==> config.mk <==
export PLATFORM = asap7
export DESIGN_NAME = seq_detect_prog
export DESIGN_NICKNAME = d
export VERILOG_FILES = /design/src/rtl/seq_detect_prog.sv
export SDC_FILE = /design/constraint.sdc
export NUM_CORES = 1
export LEC_CHECK = 0
export BUFFER_PORTS_ARGS = -buffer_cell BUFx2_ASAP7_75t_R
export CAP_MARGIN = 20
export CORE_UTILIZATION = 50
export CORNER = BC
export CTS_BUF_LIST = BUFx2_ASAP7_75t_R BUFx4_ASAP7_75t_R BUFx8_ASAP7_75t_R
export CTS_CLUSTER_DIAMETER = 30
export DETAILED_ROUTE_END_ITERATION = 12
export GPL_ROUTABILITY_DRIVEN = 0
export PLACE_DENSITY_LB_ADDON = 0.2
export SLEW_MARGIN = 0
export SYNTH_ARGS = -nofsm -noshare
export SYNTH_HDL_FRONTEND = slang
export SYNTH_SLANG_ARGS = --single-unit
==> constraint.sdc <==
# times in ps, capacitances in fF
create_clock -name clk -period 170 [get_ports clk]
set_input_delay 51 -clock clk [delete_from_list [all_inputs] [get_ports clk]]
set_output_delay 51 -clock clk [all_outputs]
set_load 5 [all_outputs]
==> src/rtl/seq_detect_prog.sv <==
// seq_detect_prog: programmable sequence-detecting state machine.
//
// The FSM steps through DEPTH programmable per-step conditions evaluated on in_vec_i.
// It reports an in-progress sequence (busy_o), holds a "found" state while the final
// condition keeps holding (found_o), pulses match_o on entry to the found state, and keeps
// a saturating count of matches.
//
// The reset program is XOR, AND, OR, OR, ... With W=2 and DEPTH=3 this reproduces the
// classic two-input Moore detector: XOR, then AND, then OR-hold.
//
// Ports:
//   clk          rising-edge clock
//   reset        synchronous, active-high reset
//   en_i         sample enable; the FSM only moves on enabled cycles
//   in_vec_i     W-bit input vector
//   cfg_we_i     write one step's condition; forces the FSM back to step 0
//   cfg_addr_i   step index to write; indices >= DEPTH are ignored
//   cfg_op_i     00 XOR-reduce, 01 AND-reduce, 10 OR-reduce, 11 NOR-reduce
//   overlap_i    1: a failing step re-evaluates step 0 in the same cycle
//   cnt_clr_i    synchronous clear of match_cnt_o; wins over an increment
//   busy_o       state in 1..DEPTH-1
//   found_o      state == DEPTH
//   match_o      registered one-cycle pulse on entry to DEPTH
//   match_cnt_o  saturating match count
//   state_o      current state index, for debug
module seq_detect_prog #(
  parameter int unsigned W     = 2,
  parameter int unsigned DEPTH = 3,
  parameter int unsigned CNTW  = 8,
  localparam int unsigned AW   = $clog2(DEPTH),
  localparam int unsigned SW   = $clog2(DEPTH + 1)
) (
  input  logic            clk,
  input  logic            reset,
  input  logic            en_i,
  input  logic [W-1:0]    in_vec_i,
  input  logic            cfg_we_i,
  input  logic [AW-1:0]   cfg_addr_i,
  input  logic [1:0]      cfg_op_i,
  input  logic            overlap_i,
  input  logic            cnt_clr_i,
  output logic            busy_o,
  output logic            found_o,
  output logic            match_o,
  output logic [CNTW-1:0] match_cnt_o,
  output logic [SW-1:0]   state_o
);

  typedef enum logic [1:0] {
    OpXor = 2'b00,
    OpAnd = 2'b01,
    OpOr  = 2'b10,
    OpNor = 2'b11
  } op_e;

  localparam logic [SW-1:0] LastState = SW'(DEPTH);

  // Programmed conditions
  op_e cfg_q [DEPTH];
  op_e cfg_d [DEPTH];

  logic [SW-1:0]   s_q, s_d;
  logic            match_q, match_d;
  logic [CNTW-1:0] cnt_q, cnt_d;

  logic             cfg_wr;
  logic [DEPTH-1:0] cond;
  logic             cur_cond;
  logic             at_end;
  logic [SW-1:0]    fail_state;

  // Out-of-range addresses make the whole write a no-op, including the FSM restart.
  assign cfg_wr = cfg_we_i && (32'(cfg_addr_i) < DEPTH);
  assign at_end = (s_q == LastState);

  // Per-step condition on the current input
  always_comb begin
    cond = '0;
    for (int k = 0; k < int'(DEPTH); k++) begin
      unique case (cfg_q[k])
        OpXor:   cond[k] = ^in_vec_i;
        OpAnd:   cond[k] = &in_vec_i;
        OpOr:    cond[k] = |in_vec_i;
        OpNor:   cond[k] = ~|in_vec_i;
        default: cond[k] = 1'b0;
      endcase
    end
  end

  // The found state keeps checking the last step's condition (hold mode).
  always_comb begin
    cur_cond = cond[DEPTH-1];
    for (int k = 0; k < int'(DEPTH); k++) begin
      if (s_q == SW'(k)) begin
        cur_cond = cond[k];
      end
    end
  end

  // With overlap, the failing sample may itself start a new sequence.
  assign fail_state = (overlap_i && cond[0]) ? SW'(1) : '0;

  // Next-state and match pulse
  always_comb begin
    s_d     = s_q;
    match_d = 1'b0;
    if (cfg_wr) begin
      s_d = '0;
    end else if (en_i) begin
      if (cur_cond) begin
        s_d = at_end ? s_q : s_q + SW'(1);
      end else begin
        s_d = fail_state;
      end
      match_d = (s_d == LastState) && !at_end;
    end
  end

  // Configuration store
  always_comb begin
    cfg_d = cfg_q;
    if (cfg_wr) begin
      for (int k = 0; k < int'(DEPTH); k++) begin
        if (32'(cfg_addr_i) == 32'(k)) begin
          cfg_d[k] = op_e'(cfg_op_i);
        end
      end
    end
  end

  // Saturating match counter; clear beats increment
  always_comb begin
    cnt_d = cnt_q;
    if (cnt_clr_i) begin
      cnt_d = '0;
    end else if (match_q && (cnt_q != {CNTW{1'b1}})) begin
      cnt_d = cnt_q + CNTW'(1);
    end
  end

  always_ff @(posedge clk) begin
    if (reset) begin
      s_q     <= '0;
      match_q <= 1'b0;
      cnt_q   <= '0;
      for (int k = 0; k < int'(DEPTH); k++) begin
        cfg_q[k] <= (k == 0) ? OpXor : ((k == 1) ? OpAnd : OpOr);
      end
    end else begin
      s_q     <= s_d;
      match_q <= match_d;
      cnt_q   <= cnt_d;
      cfg_q   <= cfg_d;
    end
  end

  // Moore outputs from registered state only
  assign busy_o      = (s_q != '0) && !at_end;
  assign found_o     = at_end;
  assign match_o     = match_q;
  assign match_cnt_o = cnt_q;
  assign state_o     = s_q;

endmodule
Word-level counts from Yosys, hierarchy flattened

Index checks and enable logic that the tools add are counted.

Flip-flop bits (word level): 17
Input bits: 12
Output and inout bits: 13

Add/subtract/negate cells: 2
Order comparisons: 1
Equal/unequal tests: 16
Muxes and demuxes: 11
Bitwise gates (word level): 1
Reductions and logical operators: 22

Operators by type and width:

| operator                                                        | count |
|---|---|
| 2-bit == test, second input constant                            | 10 |
| 1-bit case mux with 4 select lines                              | 3 |
| 2-bit by 1-bit == test with 1-bit output, second input constant | 5 |
| 2-bit zero test                                                 | 5 |
| 8-bit by 1-bit adder with 8-bit output, second input constant   | 1 |
| 2-bit 2-to-1 mux                                                | 4 |
| 8-bit != test, second input constant                            | 1 |
| 2-bit AND reduction                                             | 4 |
| 2-bit OR reduction                                              | 3 |
| 1-bit logical AND                                               | 5 |
| 1-bit 2-to-1 mux                                                | 4 |
| 3-bit OR reduction                                              | 1 |
| 2-bit by 1-bit adder with 2-bit output, second input constant   | 1 |
| 1-bit zero test                                                 | 2 |
| 2-bit less-than comparator, second input constant               | 1 |
| 2-bit nonzero test                                              | 1 |
| 2-bit XOR reduction                                             | 1 |
| 1-bit NOT                                                       | 1 |

Longest topological paths before layout

Depth in word-level cells: 11
Mapped depth: 6
Mapped depth without buffers: 5

Least setup slack after synthesis

Ideal clock, no wire load.

Kind: input-to-reg
From: input port in_vec_i[0]
To: register s_q[1], in the netlist state_o[1]
Setup time: 10.1 ps
Arrival: 166.2 ps
Data required time: 159.9 ps
Slack: -6.3 ps
Cell stages on the path: 6
Buffers on the path: 1
Path through: BUFx4f > NAND3x2 > OA211x2 > OA21x2 > OR3x1 > OA211x2

Longest elaborated chain between the ends: 9
Elaborated cells on any way between the ends: 13
Those cells by class: mux (9); reduce/logical (4)

RTL lines:

| what                               | line   | RTL |
|---|---|---|
| start, declared                    | 36     | `input logic [W-1:0] in_vec_i,` |
| 2-bit OR reduction                 | 83, 84 |  |
| 1-bit zero test                    | 84     | `OpNor: cond[k] = ~\|in_vec_i;` |
| 1-bit case mux with 4 select lines | 80     | `unique case (cfg_q[k])` |
| 1-bit 2-to-1 mux (2 in a row)      | 94     | `if (s_q == SW'(k)) begin` |
| 1-bit 2-to-1 mux *                 | 94     |  |
| 2-bit 2-to-1 mux *                 | 110    | `if (cur_cond) begin` |
| 2-bit 2-to-1 mux *                 | 109    | `end else if (en_i) begin` |
| 2-bit 2-to-1 mux *                 | 107    | `if (cfg_wr) begin` |
| end signal, assigned               | 143    | `s_q <= '0;` |
| end signal, assigned               | 150    | `s_q <= s_d;` |
| end, declared                      | 62     | `logic [SW-1:0] s_q, s_d;` |

Every way passes the cells marked *; elsewhere a longest branch is shown, timed or not. The select of a mux whose other input is x is not followed.
A chain may end at the register's enable or synchronous reset.

Worst setup path after layout

From: register s_q[1], in the netlist state_o[1]
To: output port busy_o

Longest elaborated chain between the ends: 3
Elaborated cells on any way between the ends: 4
Those cells by class: eq/ne (1); reduce/logical (3)

RTL lines:

| what                | line | RTL |
|---|---|---|
| 2-bit == test       | 74   | `assign at_end = (s_q == LastState);` |
| 1-bit zero test     | 158  | `assign busy_o = (s_q != '0) && !at_end;` |
| 1-bit logical AND * | 158  |  |
| end, declared       | 42   | `output logic busy_o,` |

Every way passes the cells marked *; elsewhere a longest branch is shown, timed or not.

==> results.toml <==
[drt]
drc = 0
wl_per_cell_um = 1.27
drt-total-wl_um = 240
drt_iter0_drc = 14
antenna_left = 0
first_pass_iters = 2
via_per_inst = 5.70
vias = 1078

[power]
ir_drop_v = 0.00825
p_leak_nw = 13.0
p_total_w = 0.000288
power.density_mw_per_mm2 = 15700

[synth]
synth_commonest_cells = "DFFHQNx1, INVx1, NAND2x1, OA211x2"
synth_nets = 119
synth-simple-area-share_pct = 29.8
ys_warn_count = 1
yosysTopAreaCell = "DFFHQNx1"
avgSynthCellArea_um2 = 0.126
ys.flop_type = "DFFHQNx1"
synth_cells = 107
synth_comb_area_leader = "simple AND/OR/NAND/NOR gates"
synth_compound_area_share_pct = 22.4
netlist_area_um2 = 13.5
synth_top_area_share_pct = 36.8
ys_seq_area_share_pct = 36.8
yosys.cell_types.count = 25
async_reset_ff_share_pct = 0
synthAdderAreaFrac_pct = 0
synthXorXnorAreaFrac_pct = 3.57
ys_top_cells_by_area = "DFFHQNx1, OA211x2, NAND2x1"
ys_seq_elements = 17

[run_status]
violations = "setup timing"
status = "finished, violations left"

[clock_tree]
cts_sinks = 17
cts_buffer_depth = 2
clk_latency_ps = 33
htreeDepth = 1
cts_tree = "built"
cts_buffers = 3
clk_pin_slew_ps = 22
cts_root_buf = "BUFx2"

[hold_path]
whs_path_depth = 2
holdPathEnd = "match_o$_SDFF_PP0_"
worstHoldStart = "en_i"
hp-class = "in2reg"

[cells_and_area]
area_growth_pct = 35.6
multi_input_comb_area_um2 = 7.51
antennaDiodeCount = 0
seqCellArea_um2 = 4.99
layout-drive-gt1-share_pct = 47.7
final_net_count = 166
fillers = 145

[sta]
tns_ps = -11.1
setup_viol = 2
fmax_ghz = 5.70
fin_skew_ps = 2.85
worst_pin_slew_ps = 39.7
slew_headroom_pct = 87.6
final-hold-violation-count = 0
fin_crit_sh_pct = 103
grt_setup_unrepaired = "true"
worst_slack_ps = -5.56
finalCriticalPeriod_ps = 176
maxSlewViolCount = 0

[setup_path]
crit_arrival_ps = 125
path_cells = "XOR2x2, BUFx6f"
required_ps = 119
r2r-end = "match_cnt_o[5]$_SDFFE_PP0P_"
worst-setup-path-type = "reg2out"
r2r_setup_slack_ps = 7
r2r-start = "match_cnt_o[1]$_SDFFE_PP0P_"
cpPeakStageDelay_ps = 50
start_kind = "register"
crit_path_max_fanout = 4
slowest_stage = "DFFHQNx2"
critPathCaptureType = "output pin"
r2r_cells = 7

[floorplanning]
die_width_um = 7.19
ios = 25
dieArea_um2 = 51.7
placementRows = 18
start_util_pct = 54.0
core_um2 = 24.9
die_y_um = 7.19

[place]
hpwl_um = 188
pre_cts_slack_ps = -13.5
port_buffers = 24

[job]
maxCapViolations = 0

[global_routing]
overflow = 0
grt_max_degree = 11
grt_pass1_wl_um = 405
track_usage_pct = 6.05
grt_pass1_vias = 1055
[metrics by stage]
stage	cell area [um2]	std cells	utilization, %	hold slack, ps
after global placement	16.9	175	67.7	47.1
after CTS	17.7	183	70.9	30.5
after floorplan	13.7	107	-	37.4
after global routing	18.3	189	73.3	30.1
final	18.3	189	73.3	30.8
after detailed placement	16.9	175	67.7	47.2
[critical path: cells and delay by family, from the launching register on]
kind / cells / cell delay, ps
buffers and inverters: 1 / 13
xor gates and xnor gates: 1 / 28
DFF: 1 / 50
[layout make-up]
type | count | share of cell area [%]
multi-input cells | 71 | 41.1
flip-flops and latches | 17 | 27.3
repair buffers | 44 | 20.2
well taps | 36 | 5.75
inverters | 17 | 4.15
clock buffers | 3 | 1.20
clock inverters | 1 | 0.319
[kinds of logic (layout without fill, tap and decap cells)]
group / count (synthesis) / count (layout)
xor+xnor: 3 / 3
simple gates: 40 / 40
compound gates: 28 / 28
flops: 17 / 17
buf+inv: 19 / 65
[flip-flops by register name, indices dropped and copies added (netlist names)]
name and flops:
cfg_q 6, match_cnt_o 8, match_o 1, state_o 2
[routing by layer]
metal	wire length, um	up-vias	track usage [%]
M7	0	-	0
M1	-	457	-
M6	0	0	0
M3	108	52	11.6
M4	25	13	2.87
M2	94	556	12.5
M5	11	0	2.85
[timing repair]
item / 4_1_cts / 5_1_grt
setup buffers: 4 / 7
hold buffers: 0 / 0
endpoints found under the setup margin: 6 / 10
pin swaps: 1 / 0
resized for setup: 9 / 5
[report_power, final]
group	switching (W)	internal (W)	total, W
logic	0.0000254	0.0000273	0.0000527
registers	0.00000444	0.000155	0.000159
clock network	0.0000499	0.0000259	0.0000758
total	0.0000797	0.000208	0.000288
[worst max-delay path by stage]
stage,startpoint,end,slack (ps),cells after the start
after floorplan,in_vec_i[1],state_o[1]$_SDFFE_PP0P_,-0.5,6
after global placement,in_vec_i[0],state_o[1]$_SDFFE_PP0P_,-12,6
after detailed placement,in_vec_i[1],state_o[1]$_SDFFE_PP0P_,-13,7
after CTS,state_o[1]$_SDFFE_PP0P_,busy_o,-5,2
after global routing,state_o[1]$_SDFFE_PP0P_,busy_o,-9,2
final,state_o[1]$_SDFFE_PP0P_,busy_o,-6,2
[layout by cell type, fill, tap and decap left out, drive strengths merged]
master	synthesis	routed
BUF	2	47
AND3	3	3
OA211	8	8
AO21	7	7
AOI21	6	6
OR5	2	2
NOR2	6	6
AND4	2	2
INV	17	18
OR2	3	3
AO32	1	1
XOR2	1	1
XNOR2	2	2
OA21	3	3
NAND3	3	3
OR3	9	9
NAND2	9	9
OR4	1	1
DFFHQN	17	17
AND2	2	2
OAI21	3	3
No activity file was read; power rests on OpenSTA's default activity.
